**src/rtl/seg7_disp_sched_if.sv**
```systemverilog
// Purpose: groups the data/control signals between the display sources and
//          the seg7_disp_sched scheduler.
// Signals:
//   srcVal         four 32-bit source values, src n = srcVal[32n+31:32n]
//   srcValid       bit n set: source n takes part in rotation
//   selForce       [2] force enable, [1:0] forced source index
//   alertReq       one-cycle pulse requesting an alert message
//   alertVal       alert value, captured on alertReq
//   outDispVal     value for the segment driver
//   outStrobe1kHz  one-cycle 1 kHz strobe
//   outStrobeNoise pseudo-random noise bit
//   outCurSrc      0..3 source shown, 4 alert, 7 idle
//   outAlertBusy   high while an alert is on screen
// Modports: master = source side (drives requests), slave = scheduler side.
interface seg7_disp_sched_if;
  logic [127:0] srcVal;
  logic [3:0]   srcValid;
  logic [2:0]   selForce;
  logic         alertReq;
  logic [31:0]  alertVal;
  logic [31:0]  outDispVal;
  logic         outStrobe1kHz;
  logic         outStrobeNoise;
  logic [2:0]   outCurSrc;
  logic         outAlertBusy;

  modport master (
    output srcVal, srcValid, selForce, alertReq, alertVal,
    input  outDispVal, outStrobe1kHz, outStrobeNoise, outCurSrc, outAlertBusy
  );

  modport slave (
    input  srcVal, srcValid, selForce, alertReq, alertVal,
    output outDispVal, outStrobe1kHz, outStrobeNoise, outCurSrc, outAlertBusy
  );
endinterface

```
**src/rtl/seg7_disp_sched.sv**
```systemverilog
// Purpose: scheduler in front of the 8-digit 7-segment hex driver. Builds the
//          1 kHz and noise strobes and time-shares the 32-bit display value
//          between four rotating sources, a forced source and a one-shot
//          alert (priority ALERT > FORCE > ROTATE > IDLE).
// Ports:
//   clock   system clock, all state on posedge
//   reset   synchronous, active-high
//   io_bus  seg7_disp_sched_if.slave (source inputs, driver outputs)
module seg7_disp_sched #(
  parameter int CLK_KHZ  = 50000,
  parameter int DWELL_MS = 2000,
  parameter int ALERT_MS = 1000
) (
  input  logic               clock,
  input  logic               reset,
  seg7_disp_sched_if.slave   io_bus
);

  localparam int PW    = (CLK_KHZ > 1) ? $clog2(CLK_KHZ) : 1;
  localparam int MAXMS = (DWELL_MS > ALERT_MS) ? DWELL_MS : ALERT_MS;
  localparam int MW    = (MAXMS > 1) ? $clog2(MAXMS) : 1;
  localparam logic [PW-1:0] PRESC_LAST = PW'(CLK_KHZ - 1);
  localparam logic [MW-1:0] DWELL_LAST = MW'(DWELL_MS - 1);
  localparam logic [MW-1:0] ALERT_LAST = MW'(ALERT_MS - 1);

  typedef enum logic [1:0] {
    ST_IDLE   = 2'd0,
    ST_ROTATE = 2'd1,
    ST_FORCE  = 2'd2,
    ST_ALERT  = 2'd3
  } state_t;

  // First set bit of valid searching start, start+1, start+2, start+3 (mod 4).
  function automatic logic [1:0] f_pick(input logic [3:0] valid, input logic [1:0] start);
    logic [1:0] res;
    logic [1:0] idx;
    res = start;
    for (int k = 3; k >= 0; k--) begin
      idx = start + 2'(k);
      if (valid[idx]) res = idx;
    end
    return res;
  endfunction

  state_t        r_state;
  logic [1:0]    r_cur;
  logic [MW-1:0] r_ms;
  logic [PW-1:0] r_presc;
  logic          r_strobe;
  logic [15:0]   r_lfsr;
  logic          r_noise;
  logic [31:0]   r_alert_val;
  logic [31:0]   r_disp;
  logic [2:0]    r_cur_out;
  logic          r_busy;

  state_t        w_state_nx;
  logic [1:0]    w_cur_nx;
  logic [MW-1:0] w_ms_nx;
  logic [31:0]   w_alert_nx;
  logic [31:0]   w_sel_val;
  logic [1:0]    w_pick_inc;
  logic [1:0]    w_pick_adv;
  logic          w_dwell_exp;
  logic          w_alert_exp;
  logic          w_lfsr_fb;

  // Taps 16,14,13,11 in right-shifting Fibonacci form.
  assign w_lfsr_fb   = r_lfsr[0] ^ r_lfsr[2] ^ r_lfsr[3] ^ r_lfsr[5];
  assign w_dwell_exp = r_strobe && (r_ms == DWELL_LAST);
  assign w_alert_exp = r_strobe && (r_ms == ALERT_LAST);
  // inc: resume search that may land on r_cur; adv: rotation step that tries others first.
  assign w_pick_inc  = f_pick(io_bus.srcValid, r_cur);
  assign w_pick_adv  = f_pick(io_bus.srcValid, r_cur + 2'd1);
  assign w_sel_val   = io_bus.srcVal[{w_cur_nx, 5'd0} +: 32];

  // Prescaler and noise generator.
  always_ff @(posedge clock) begin
    if (reset) begin
      r_presc  <= '0;
      r_strobe <= 1'b0;
      r_lfsr   <= 16'hACE1;
      r_noise  <= 1'b0;
    end else begin
      r_presc  <= (r_presc == PRESC_LAST) ? '0 : r_presc + PW'(1);
      r_strobe <= (r_presc == PRESC_LAST);
      r_lfsr   <= {w_lfsr_fb, r_lfsr[15:1]};
      r_noise  <= r_lfsr[0];
    end
  end

  // Next-state, source selection and millisecond timer.
  always_comb begin
    w_state_nx = r_state;
    w_cur_nx   = r_cur;
    w_alert_nx = r_alert_val;
    w_ms_nx    = r_strobe ? r_ms + MW'(1) : r_ms;
    if (io_bus.alertReq) begin
      w_state_nx = ST_ALERT;
      w_alert_nx = io_bus.alertVal;
      w_ms_nx    = '0;
    end else if ((r_state == ST_ALERT) && !w_alert_exp) begin
      w_state_nx = ST_ALERT;
    end else if (io_bus.selForce[2]) begin
      w_state_nx = ST_FORCE;
      w_cur_nx   = io_bus.selForce[1:0];
      w_ms_nx    = '0;
    end else if (|io_bus.srcValid) begin
      w_state_nx = ST_ROTATE;
      if (r_state == ST_ROTATE) begin
        // A dropped current source advances at once, not at dwell expiry.
        if (!io_bus.srcValid[r_cur] || w_dwell_exp) begin
          w_cur_nx = w_pick_adv;
          w_ms_nx  = '0;
        end else begin
          w_cur_nx = r_cur;
        end
      end else begin
        // Entering rotation (idle, force release or alert end) keeps r_cur if valid.
        w_cur_nx = w_pick_inc;
      end
    end else begin
      w_state_nx = ST_IDLE;
      w_ms_nx    = '0;
    end
    if ((w_state_nx != r_state) || (w_cur_nx != r_cur)) begin
      w_ms_nx = '0;
    end else begin
      w_ms_nx = w_ms_nx;
    end
  end

  // State register and registered driver outputs.
  always_ff @(posedge clock) begin
    if (reset) begin
      r_state     <= ST_IDLE;
      r_cur       <= 2'd0;
      r_ms        <= '0;
      r_alert_val <= 32'd0;
      r_disp      <= 32'd0;
      r_cur_out   <= 3'd7;
      r_busy      <= 1'b0;
    end else begin
      r_state     <= w_state_nx;
      r_cur       <= w_cur_nx;
      r_ms        <= w_ms_nx;
      r_alert_val <= w_alert_nx;
      r_busy      <= (w_state_nx == ST_ALERT);
      case (w_state_nx)
        ST_ROTATE, ST_FORCE: begin
          r_disp    <= w_sel_val;
          r_cur_out <= {1'b0, w_cur_nx};
        end
        ST_ALERT: begin
          r_disp    <= w_alert_nx;
          r_cur_out <= 3'd4;
        end
        default: begin
          r_disp    <= 32'd0;
          r_cur_out <= 3'd7;
        end
      endcase
    end
  end

  assign io_bus.outDispVal     = r_disp;
  assign io_bus.outStrobe1kHz  = r_strobe;
  assign io_bus.outStrobeNoise = r_noise;
  assign io_bus.outCurSrc      = r_cur_out;
  assign io_bus.outAlertBusy   = r_busy;

endmodule

```
**src/flat_wrapper.sv**
```systemverilog
// flat-port wrapper written by rule: the top's interface ports become plain ports
module seg7_disp_sched_flat 
#(
  parameter int CLK_KHZ  = 50000,
  parameter int DWELL_MS = 2000,
  parameter int ALERT_MS = 1000
)
  (clock, reset, io_bus_srcVal, io_bus_srcValid, io_bus_selForce, io_bus_alertReq, io_bus_alertVal, io_bus_outDispVal, io_bus_outStrobe1kHz, io_bus_outStrobeNoise, io_bus_outCurSrc, io_bus_outAlertBusy);
  seg7_disp_sched_if io_bus_i ();
  input  logic clock;
  input  logic reset;
  input wire logic [$bits(io_bus_i.srcVal)-1:0] io_bus_srcVal;
  input wire logic [$bits(io_bus_i.srcValid)-1:0] io_bus_srcValid;
  input wire logic [$bits(io_bus_i.selForce)-1:0] io_bus_selForce;
  input wire logic [$bits(io_bus_i.alertReq)-1:0] io_bus_alertReq;
  input wire logic [$bits(io_bus_i.alertVal)-1:0] io_bus_alertVal;
  output wire logic [$bits(io_bus_i.outDispVal)-1:0] io_bus_outDispVal;
  output wire logic [$bits(io_bus_i.outStrobe1kHz)-1:0] io_bus_outStrobe1kHz;
  output wire logic [$bits(io_bus_i.outStrobeNoise)-1:0] io_bus_outStrobeNoise;
  output wire logic [$bits(io_bus_i.outCurSrc)-1:0] io_bus_outCurSrc;
  output wire logic [$bits(io_bus_i.outAlertBusy)-1:0] io_bus_outAlertBusy;
  assign io_bus_i.srcVal = io_bus_srcVal;
  assign io_bus_i.srcValid = io_bus_srcValid;
  assign io_bus_i.selForce = io_bus_selForce;
  assign io_bus_i.alertReq = io_bus_alertReq;
  assign io_bus_i.alertVal = io_bus_alertVal;
  assign io_bus_outDispVal = io_bus_i.outDispVal;
  assign io_bus_outStrobe1kHz = io_bus_i.outStrobe1kHz;
  assign io_bus_outStrobeNoise = io_bus_i.outStrobeNoise;
  assign io_bus_outCurSrc = io_bus_i.outCurSrc;
  assign io_bus_outAlertBusy = io_bus_i.outAlertBusy;
  seg7_disp_sched #(.CLK_KHZ(CLK_KHZ), .DWELL_MS(DWELL_MS), .ALERT_MS(ALERT_MS)) u_core (.clock(clock), .reset(reset), .io_bus(io_bus_i));
endmodule
```
**config.mk**
```make
export PLATFORM = asap7
export DESIGN_NAME = seg7_disp_sched_flat
export DESIGN_NICKNAME = d
export VERILOG_FILES = /design/src/rtl/seg7_disp_sched_if.sv /design/src/rtl/seg7_disp_sched.sv /design/src/flat_wrapper.sv
export SDC_FILE = /design/constraint.sdc
export NUM_CORES = 1
export LEC_CHECK = 0
export CORE_UTILIZATION = 30
export CORNER = BC
export CTS_BUF_LIST = BUFx4_ASAP7_75t_R
export CTS_CLUSTER_SIZE = 10
export DETAILED_ROUTE_END_ITERATION = 10
export DONT_BUFFER_PORTS = 1
export PLACE_DENSITY = 0.43
export SLEW_MARGIN = 30
export SYNTH_ARGS = -nofsm -noshare
export SYNTH_HDL_FRONTEND = slang
export SYNTH_SLANG_ARGS = --single-unit
```
**constraint.sdc**
```tcl
# times in ps, capacitances in fF
create_clock -name clock -period 360 [get_ports clock]
set_input_delay 72 -clock clock [delete_from_list [all_inputs] [get_ports clock]]
set_output_delay 72 -clock clock [all_outputs]
set_load 0.5 [all_outputs]
```
==> reports/metrics.csv, run 1 <==
stage;metric;value;unit
critical_path;crit path max fanout;34;
logic_synthesis;Synth Instances;1260;
floorplan;Die Width;24.1;um
sta;Slew Viols, Final;0;
power_and_ir_drop;combinational power share;37.0;%
drt;DRC errors left;0;
cts;Skew-Pair Late Insertion Delay;62;ps
critical_path;Worst Path Arrival;389;ps
drt;antenna-violating nets left;0;
power_and_ir_drop;sequential share of power;36.1;%
placement;Buffers on Ports;0;
sta;worst hold slack;11.6;ps
sta;Slew headroom;49.0;%
cts;CTS-repair resized insts;0;
logic_synthesis;FFs w/ async S/R, synth;0;%
cts;Worst-path clk slew;21;ps
critical_path;Worst setup EP type;flip-flop;
floorplan;num ports;208;
cells_and_area;commonest non-fill, non-tap cell in the layout;AND2x2;
cells_and_area;most frequent cells in the layout;AND2x2, AO21x1, AO22x1;
logic_synthesis;Ys Warns;1;
placement;placed instance area;145;um2
cts;CTS H-Tree Depth;4;
power_and_ir_drop;power per cell area;10100;nW/um2
cells_and_area;fraction of layout cells with a size suffix above 1;31.2;%
critical_path;Crit Path Class;reg -> reg;
sta;unrepaired setup endpoints after global routing;false;
sta;clk_skew;5.45;ps
global_routing;vias in the first global route;9954;
hold_path;type of the worst min-delay path;in -> reg;
sta;Tightest Pin Transition;163;ps
sta;f_max;3.04;GHz
logic_synthesis;Netlist Area Pre-Place;146;um2
global_routing;first-pass GRT wire length;6630;um
drt;Routed M3 length;1800;um
power_and_ir_drop;Leak;89.8;nW
power_and_ir_drop;clock share of power;26.8;%
global_routing;largest net degree at the start of global routing;98;
drt;initial drt markers;258;
drt;Vias/cell;8.72;
sta;Final Setup Violations;0;
drt;Via Count;11800;
cells_and_area;Ant. Diodes;0;
sta;fin crit period;329;ps
logic_synthesis;prevailing post-synth register cell;DFFHQNx1;
cells_and_area;Area Overhead vs Synth;2.73;%
logic_synthesis;syn_nets;1430;
logic_synthesis;syn_area_per_cell;0.116;um2
logic_synthesis;Yosys reg bits;117;
cts;# clock sinks;117;
floorplan;Starting Density;30.4;%
cts;root buffer cell;BUFx4;
floorplan;Die Ht;24.1;um
power_and_ir_drop;switching pwr;0.550;mW
critical_path;Startpoint Class;flip-flop;
sta;endpoints failing hold;0;
logic_synthesis;Synth cell types;31;
drt;final WL;4720;um
power_and_ir_drop;sw frac;36.1;%
global_routing;remaining global-route overflow;0;
global_routing;GRT Util Overall;9.58;%
cells_and_area;Final Instance Area;150;um2
drt;DR pass1 iterations;4;
outcome;status;finished clean;
drt;M2 wire length;2060;um
power_and_ir_drop;VDD IR max;4310;uV
cts;CTS tree;built;
sta;setup TNS;0;ps
floorplan;# rows;81;
logic_synthesis;sequential-to-total area share from yosys stat;23.3;%
drt;M4 wire length;567;um
cts;setup bufs post-CTS;0;
cells_and_area;NumNets Final;1352;
critical_path;Req. time, crit path;420;ps
floorplan;core area;482;um2
cts;deepest clock path buffer count;2;
placement;gpl congestion;0.567;
flow_run;max_cap viols;0;
cts;CTS Buf Count;17;
floorplan;die area;581;um2
sta;period utilization;91.5;%
power_and_ir_drop;Pint;0.973;mW
drt;WL per Instance;3.48;um
placement;DPL Wire Length;3240;um
cells in the mapped netlist (all sizes together) (2+ instances only):
cell type	instances	share of area, %
AND2	175	10
AND3	59	3.5
AND4	6	0.42
AO21	171	10
AO22	161	14
AO221	3	0.30
AO222	32	3.8
AO32	2	0.16
AOI21	34	2.7
AOI22	32	3.2
BUF	131	6.7
DFFHQN	117	23
INV	59	1.8
NAND2	32	1.9
NOR2	51	3.0
OA21	69	4.8
OA211	3	0.24
OAI21	36	2.9
OR2	10	0.60
OR3	51	3.0
OR4	7	0.49
OR5	4	0.32
XNOR2	5	0.55
XOR2	5	0.55
path summary, 6_finish.rpt:
path / startpoint / endpoint / slack [ps] / cells after the start
setup reg to reg: u_core.r_ms[0] / u_core.io_bus.outDispVal[11] / 31 / 9
setup / recovery: u_core.r_ms[0] / u_core.io_bus.outDispVal[11] / 31 / 9
hold reg to reg: u_core.r_lfsr[7] / u_core.r_lfsr[6] / 28 / 1
hold / removal: reset / u_core.r_cur[1] / 12 / 1
layer usage:
layer | global-route usage, % | vias up
M7 | 0 | -
M6 | 0 | 0
M5 | 4.13 | 2
M4 | 5.76 | 163
M3 | 14.6 | 683
M2 | 23.5 | 6541
M1 | - | 4448
metrics by stage:
step	util, %	total power, mW	setup slack, ps	instances
global route	31.2	1.58	21.4	1357
finish	31.2	1.52	30.7	1357
floorplan	-	1.09	58.0	1260
CTS	31.2	1.53	30.8	1356
detailed placement	30.1	1.13	29.5	1322
global placement	30.1	1.13	31.9	1322
layout make-up:
| class | count | area (um2) |
|---|---|---|
| tap | 162 | 4.72 |
| clock buffer | 17 | 1.74 |
| fill | 2273 | 331 |
| sequential | 117 | 34.1 |
| multi-input combinational | 953 | 100 |
| clock inverter | 15 | 3.12 |
| timing repair buffer | 34 | 4.05 |
| inverter | 59 | 2.61 |
power groups by stage:
stage | logic, mW | registers (mW) | clock network (mW)
after floorplan | 0.531 | 0.561 | 0
after detailed placement | 0.561 | 0.569 | 0
after global placement | 0.559 | 0.569 | 0
final | 0.564 | 0.550 | 0.409
after CTS | 0.563 | 0.550 | 0.421
after global routing | 0.590 | 0.551 | 0.439
kinds of logic (layout without fill, tap and decap cells):
logic type,Yosys count,count (layout),synth area share [%]
DFF,117,117,23.3
AOI/OAI and AO/OA,545,545,43.0
and+or+nand+nor,398,398,24.1
xor gates and xnor gates,10,10,1.09
buffers and inverters,190,125,8.50
worst max-delay path, stage by stage, from the launching register on:
cell and delay, ps:
DFFHQNx1 49, OR5x1 42, OR5x1 40, OA211x2 33, OR3x1 31, BUFx3 31, AO222x2 41, OA21x2 13
OA21x2 17, OR3x1 18
registers in the layout, summed over array words and instances (netlist names):
signal	cells
u_core.io_bus.outAlertBusy	1
u_core.io_bus.outCurSrc	3
u_core.io_bus.outDispVal	32
u_core.io_bus.outStrobe1kHz	1
u_core.io_bus.outStrobeNoise	1
u_core.r_alert_val	32
u_core.r_cur	2
u_core.r_lfsr	16
u_core.r_ms	11
u_core.r_presc	16
u_core.r_state	2
timing repair:
action | in CTS | in global routing
endpoints found under the hold margin | 6 | 0
setup endpoints to repair | 0 | 0
hold buffers | 2 | 0
No activity file was read; power rests on OpenSTA's default activity.
==> inputs of run 2 (changes only) <==
Settings changed: CORE_MARGIN from default to 1.5.
==> reports/metrics.csv, run 2 (synthesis gave the netlist of run 1 again) <==
stage;metric;value;unit;change
cells_and_area;Sequential Area;34.1;um2;unchanged
cts;setup bufs post-CTS;0;;unchanged
hold_path;Min-Delay Endpoint;u_core.r_cur[1];;
sta;Slew headroom;38.3;%;-11 points
floorplan;# rows;81;;unchanged
drt;initial drt markers;248;;-3.9%
sta;period utilization;91.0;%;-0.49 points
sta;Slew Viols, Final;0;;unchanged
critical_path;Worst Path Arrival;385;ps;-5 ps
sta;Final Setup Violations;0;;unchanged
sta;endpoints failing hold;0;;unchanged
global_routing;first-pass GRT wire length;6830;um;+3.0%
floorplan;num ports;208;;unchanged
cells_and_area;Area Overhead vs Synth;1.90;%;
drt;Routed M3 length;1790;um;-0.61%
floorplan;Die Ht;25.1;um;+4.1%
global_routing;vias in the first global route;10000;;+0.59%
sta;setup TNS;0;ps;unchanged
cells_and_area;most frequent cells in the layout;AND2x2, AO21x1, AO22x1;;
cells_and_area;Ant. Diodes;0;;unchanged
cells_and_area;# fillers;2303;;+1.3%
drt;antenna-violating nets left;0;;unchanged
drt;final WL;4860;um;+2.8%
hold_path;hold_sp;reset;;
cells_and_area;Final Util;31.0;%;-0.25 points
critical_path;worst reg-to-reg setup slack;32;ps;+2 ps
power_and_ir_drop;VDD IR max;3860;uV;-10%
flow_run;max_cap viols;0;;unchanged
cts;CTS Buf Count;17;;unchanged
global_routing;GRT Util Overall;8.98;%;-0.60 points
cts;cts hold-fix bufs;1;;-1
drt;Via Count;11900;;+0.89%
floorplan;die area;630;um2;+8.5%
critical_path;worst-path cell chain;OR5x1, OR5x1, OA211x2, OR3x1, BUFx3, AO222x2, OA21x2, OA21x2, OR3x1;;
hold_path;hold depth;1;;unchanged
critical_path;Worst setup EP type;flip-flop;;
floorplan;Die Width;25.1;um;+4.1%
placement;DPL Wire Length;3450;um;+6.5%
cells_and_area;fraction of layout cells with a size suffix above 1;31.3;%;+0.084 points
drt;WL per Instance;3.58;um;+2.8%
critical_path;CP max-delay cell;DFFHQNx1;;
critical_path;Critical Path Max Stage Delay;50;ps;+2 ps
floorplan;core area;482;um2;unchanged
drt;DR pass1 iterations;4;;unchanged
cts;Worst-path clk slew;19;ps;-2 ps
global_routing;largest net degree at the start of global routing;98;;unchanged
hold_path;type of the worst min-delay path;in -> reg;;
cts;root buffer cell;BUFx4;;
critical_path;Reg2Reg Depth;9;;unchanged
drt;Vias/cell;8.80;;+0.89%
cts;CTS H-Tree Depth;4;;unchanged
cts;Skew-Pair Late Insertion Delay;61;ps;about the same
cts;CTS tree;built;;
cts;CTS-repair resized insts;0;;unchanged
critical_path;Startpoint Class;flip-flop;;
placement;Buffers on Ports;0;;unchanged
cells_and_area;NumNets Final;1352;;unchanged
sta;Tightest Pin Transition;197;ps;+34.4 ps
power_and_ir_drop;Leak;89.0;nW;-0.87%
drt;M2 wire length;2090;um;+1.5%
sta;clk_skew;5.48;ps;+0.0303 ps
cells_and_area;area of the multi-input gates;100;um2;unchanged
placement;gpl congestion;0.557;;-1.7%
sta;f_max;3.05;GHz;+0.54%
power_and_ir_drop;power per cell area;10100;nW/um2;-0.11%
outcome;status;finished clean;;
drt;DRC errors left;0;;unchanged
critical_path;crit path max fanout;26;;-24%
sta;fin crit period;328;ps;-1.76 ps
cells_and_area;commonest non-fill, non-tap cell in the layout;AND2x2;;
cts;# clock sinks;117;;unchanged
global_routing;remaining global-route overflow;0;;unchanged
floorplan;Starting Density;30.4;%;unchanged
sta;unrepaired setup endpoints after global routing;false;;
drt;M4 wire length;666;um;+17%
critical_path;reg2reg end;u_core.io_bus.outDispVal[19];;
critical_path;Crit Path Class;reg -> reg;;
critical_path;Req. time, crit path;417;ps;-3 ps
cts;deepest clock path buffer count;2;;unchanged
critical_path;RR Startpoint;u_core.io_bus.outStrobe1kHz;;
## run 2: changes by cell type in the layout (fill, tap and decap cells not counted), moves of 2 or more
cell          change
CKINVDCx5p33      -3
INVx2             +3
BUFx6f            +2
INVx4             +2
## run 2: area by class of cell
class | instances | share of cell area (%)
clock inverters | 15 | 1.57
inverters | 59 | 1.76
well taps | 162 | 3.16
clock buffers | 17 | 1.16
repair buffers | 34 | 2.41
flip-flops and latches | 117 | 22.9
multi-input cells | 953 | 67.1
## run 2: metal layers
metal / vias up / part of all wire (%) / global-route usage [%]
M7: - / 0 / 0
M6: 0 / 0 / 0
M5: 0 / 6.4 / 4.07
M4: 163 / 14 / 5.93
M3: 818 / 37 / 13.3
M2: 6513 / 43 / 21.7
M1: 4448 / - / -
## run 2: report_power, final
part | internal [mW] | switching [mW] | total [mW]
Combinational | 0.289 | 0.275 | 0.565
Sequential | 0.530 | 0.0186 | 0.549
Clock | 0.145 | 0.250 | 0.395
Total | 0.964 | 0.544 | 1.51
## run 2: worst max-delay path, delay by kind of cell (launching register included)
family | cells | cell delay, ps
compound gates | 4 | 99
simple gates | 4 | 138
buf+inv | 1 | 31
flops | 1 | 50
## run 2: how the worst max path moves through the flow
stage / start / end / slack (ps) / cells past startpoint
detailed placement: u_core.io_bus.outStrobe1kHz / u_core.io_bus.outDispVal[14] / 30 / 9
global placement: u_core.io_bus.outStrobe1kHz / u_core.io_bus.outDispVal[15] / 33 / 9
floorplan: io_bus_srcValid[1] / u_core.io_bus.outDispVal[11] / 58 / 11
finish: u_core.io_bus.outStrobe1kHz / u_core.io_bus.outDispVal[19] / 32 / 9
CTS: u_core.io_bus.outStrobe1kHz / u_core.io_bus.outDispVal[14] / 32 / 9
global route: u_core.io_bus.outStrobe1kHz / u_core.io_bus.outDispVal[7] / 21 / 9
## run 2: through the flow
step	hold WS [ps]	power (mW)	setup slack, ps	instances	cell area [um2]
after floorplan	30.4	1.09	58.0	1260	146
after global placement	30.5	1.13	33.0	1324	145
after detailed placement	30.7	1.13	30.1	1324	145
after CTS	4.51	1.52	32.4	1357	149
after global routing	3.37	1.56	21.5	1357	149
final	11.1	1.51	32.5	1357	149
==> inputs of run 3 (changes only) <==
Settings changed: PLACE_DENSITY 0.43 to 0.45.
Clock period 360 ps to 296 ps, I/O delays scaled along.
==> reports/metrics.csv, run 3 (synthesis gave the netlist of run 1 again) <==
stage;metric;value;unit;change
outcome;status;finished clean;;
cells_and_area;commonest non-fill, non-tap cell in the layout;AND2x2;;
cts;Skew-Pair Late Insertion Delay;59;ps;-3 ps
floorplan;num ports;208;;unchanged
power_and_ir_drop;VDD IR max;5640;uV;+46%
placement;placed instance area;149;um2;+3.0%
floorplan;die area;630;um2;unchanged
drt;Vias/cell;8.51;;-3.3%
cells_and_area;Layout Cells excl Fill;1408;;+3.8%
sta;fin crit period;288;ps;-39.9 ps
critical_path;crit path max fanout;10;;-62%
placement;Post-Place Cells;1364;;+3.0%
critical_path;Crit Path Class;reg -> reg;;
drt;WL per Instance;3.41;um;-4.7%
floorplan;core area;482;um2;unchanged
sta;Tightest Pin Transition;182;ps;-15.3 ps
floorplan;Starting Density;30.4;%;unchanged
cells_and_area;Final Instance Area;154;um2;+3.1%
sta;Slew headroom;43.1;%;+4.8 points
sta;worst hold slack;10.4;ps;-0.677 ps
cts;CTS tree;built;;
critical_path;Worst Path Arrival;344;ps;-41 ps
floorplan;# rows;81;;unchanged
sta;f_max;3.48;GHz;+14%
cts;Worst-path clk slew;19;ps;about the same
sta;period utilization;97.2;%;+6.2 points
hold_path;type of the worst min-delay path;in -> reg;;
cells_and_area;Area Overhead vs Synth;5.10;%;
cts;CTS H-Tree Depth;4;;unchanged
cts;# clock sinks;117;;unchanged
cts;deepest clock path buffer count;2;;unchanged
power_and_ir_drop;power per cell area;12000;nW/um2;+19%
sta;endpoints failing hold;0;;unchanged
cts;CTS Buf Count;17;;unchanged
drt;initial drt markers;265;;+6.9%
placement;DPL Wire Length;3400;um;-1.5%
power_and_ir_drop;Leak;95.3;nW;+7.0%
critical_path;Req. time, crit path;352;ps;-65 ps
drt;M2 wire length;2020;um;-3.3%
cells_and_area;most frequent cells in the layout;AND2x2, AO21x1, AO22x1;;
sta;Slew Viols, Final;0;;unchanged
drt;Via Count;12000;;+0.35%
placement;Buffers on Ports;0;;unchanged
global_routing;GRT Util Overall;8.72;%;-0.25 points
drt;DRC errors left;0;;unchanged
global_routing;first-pass GRT wire length;6720;um;-1.6%
cells_and_area;fraction of layout cells with a size suffix above 1;34.2;%;+2.9 points
critical_path;Worst setup EP type;flip-flop;;
drt;antenna-violating nets left;0;;unchanged
critical_path;Startpoint Class;flip-flop;;
cells_and_area;NumNets Final;1403;;+3.8%
floorplan;Die Ht;25.1;um;unchanged
sta;clk_skew;4.51;ps;-0.968 ps
drt;Routed M3 length;1880;um;+5.1%
placement;gpl congestion;0.544;;-2.4%
global_routing;vias in the first global route;10200;;+1.8%
cells_and_area;Ant. Diodes;0;;unchanged
floorplan;Die Width;25.1;um;unchanged
drt;DR top layer;M6;;
drt;M4 wire length;616;um;-7.5%
global_routing;largest net degree at the start of global routing;67;;-32%
cts;root buffer cell;BUFx4;;
sta;setup TNS;0;ps;unchanged
flow_run;max_cap viols;0;;unchanged
global_routing;remaining global-route overflow;0;;unchanged
sta;Final Setup Violations;0;;unchanged
sta;unrepaired setup endpoints after global routing;true;;
drt;DR pass1 iterations;4;;unchanged
drt;final WL;4800;um;-1.1%
run 3: cell type report:
cell class / instances / area, um2
Clock buffer: 17 / 1.74
Inverter: 59 / 2.62
Fill cell: 2325 / 328
Tap cell: 162 / 4.72
Multi-Input combinational cell: 954 / 100
Sequential cell: 117 / 34.1
Timing Repair Buffer: 84 / 8.73
Clock inverter: 15 / 1.74
run 3: path summary, 6_finish.rpt:
check        cells after the start                   startpoint  slack, ps                            to
max reg2reg                     10  u_core.io_bus.outStrobe1kHz          8  u_core.io_bus.outDispVal[19]
min reg2reg                      1             u_core.r_lfsr[7]         28              u_core.r_lfsr[6]
max                             10  u_core.io_bus.outStrobe1kHz          8  u_core.io_bus.outDispVal[19]
min                              2                        reset         10               u_core.r_cur[0]
run 3: worst max-delay path: stages, from the launching register on:
cell and delay, ps:
DFFHQNx1 39, OR5x1 37, OR5x1 30, OA211x2 31, OR3x2 29, BUFx6f 17, BUFx6f 17, AO222x2 29
OA21x2 13, OA21x2 19, OR3x1 20
run 3: what timing repair did:
item	4_1_cts	5_1_grt
resized for setup	0	3
hold endpoints to repair	10	1
endpoints found under the setup margin	0	32
hold buffers	2	1
setup buffers	0	4
run 3: through the flow:
| step | utilization, % | power [mW] | setup slack, ps |
|---|---|---|---|
| after floorplan | - | 1.33 | 0.267 |
| after global placement | 31.0 | 1.40 | 7.39 |
| after detailed placement | 31.0 | 1.40 | 4.43 |
| after CTS | 31.8 | 1.85 | 3.47 |
| after global routing | 32.0 | 1.91 | 1.07 |
| final | 32.0 | 1.84 | 8.34 |
run 3: routing by layer:
metal  vias up  track usage (%)
M1        4551                -
M5           4             3.57
M4         146             5.30
M2        6584             20.8
M3         699             13.8
M7           -                0
M6           0           0.0670
run 3: where the power goes:
part	switching, mW	total (mW)	internal (mW)
logic	0.343	0.724	0.382
registers	0.0190	0.665	0.646
clock network	0.287	0.456	0.169
total	0.648	1.84	1.20
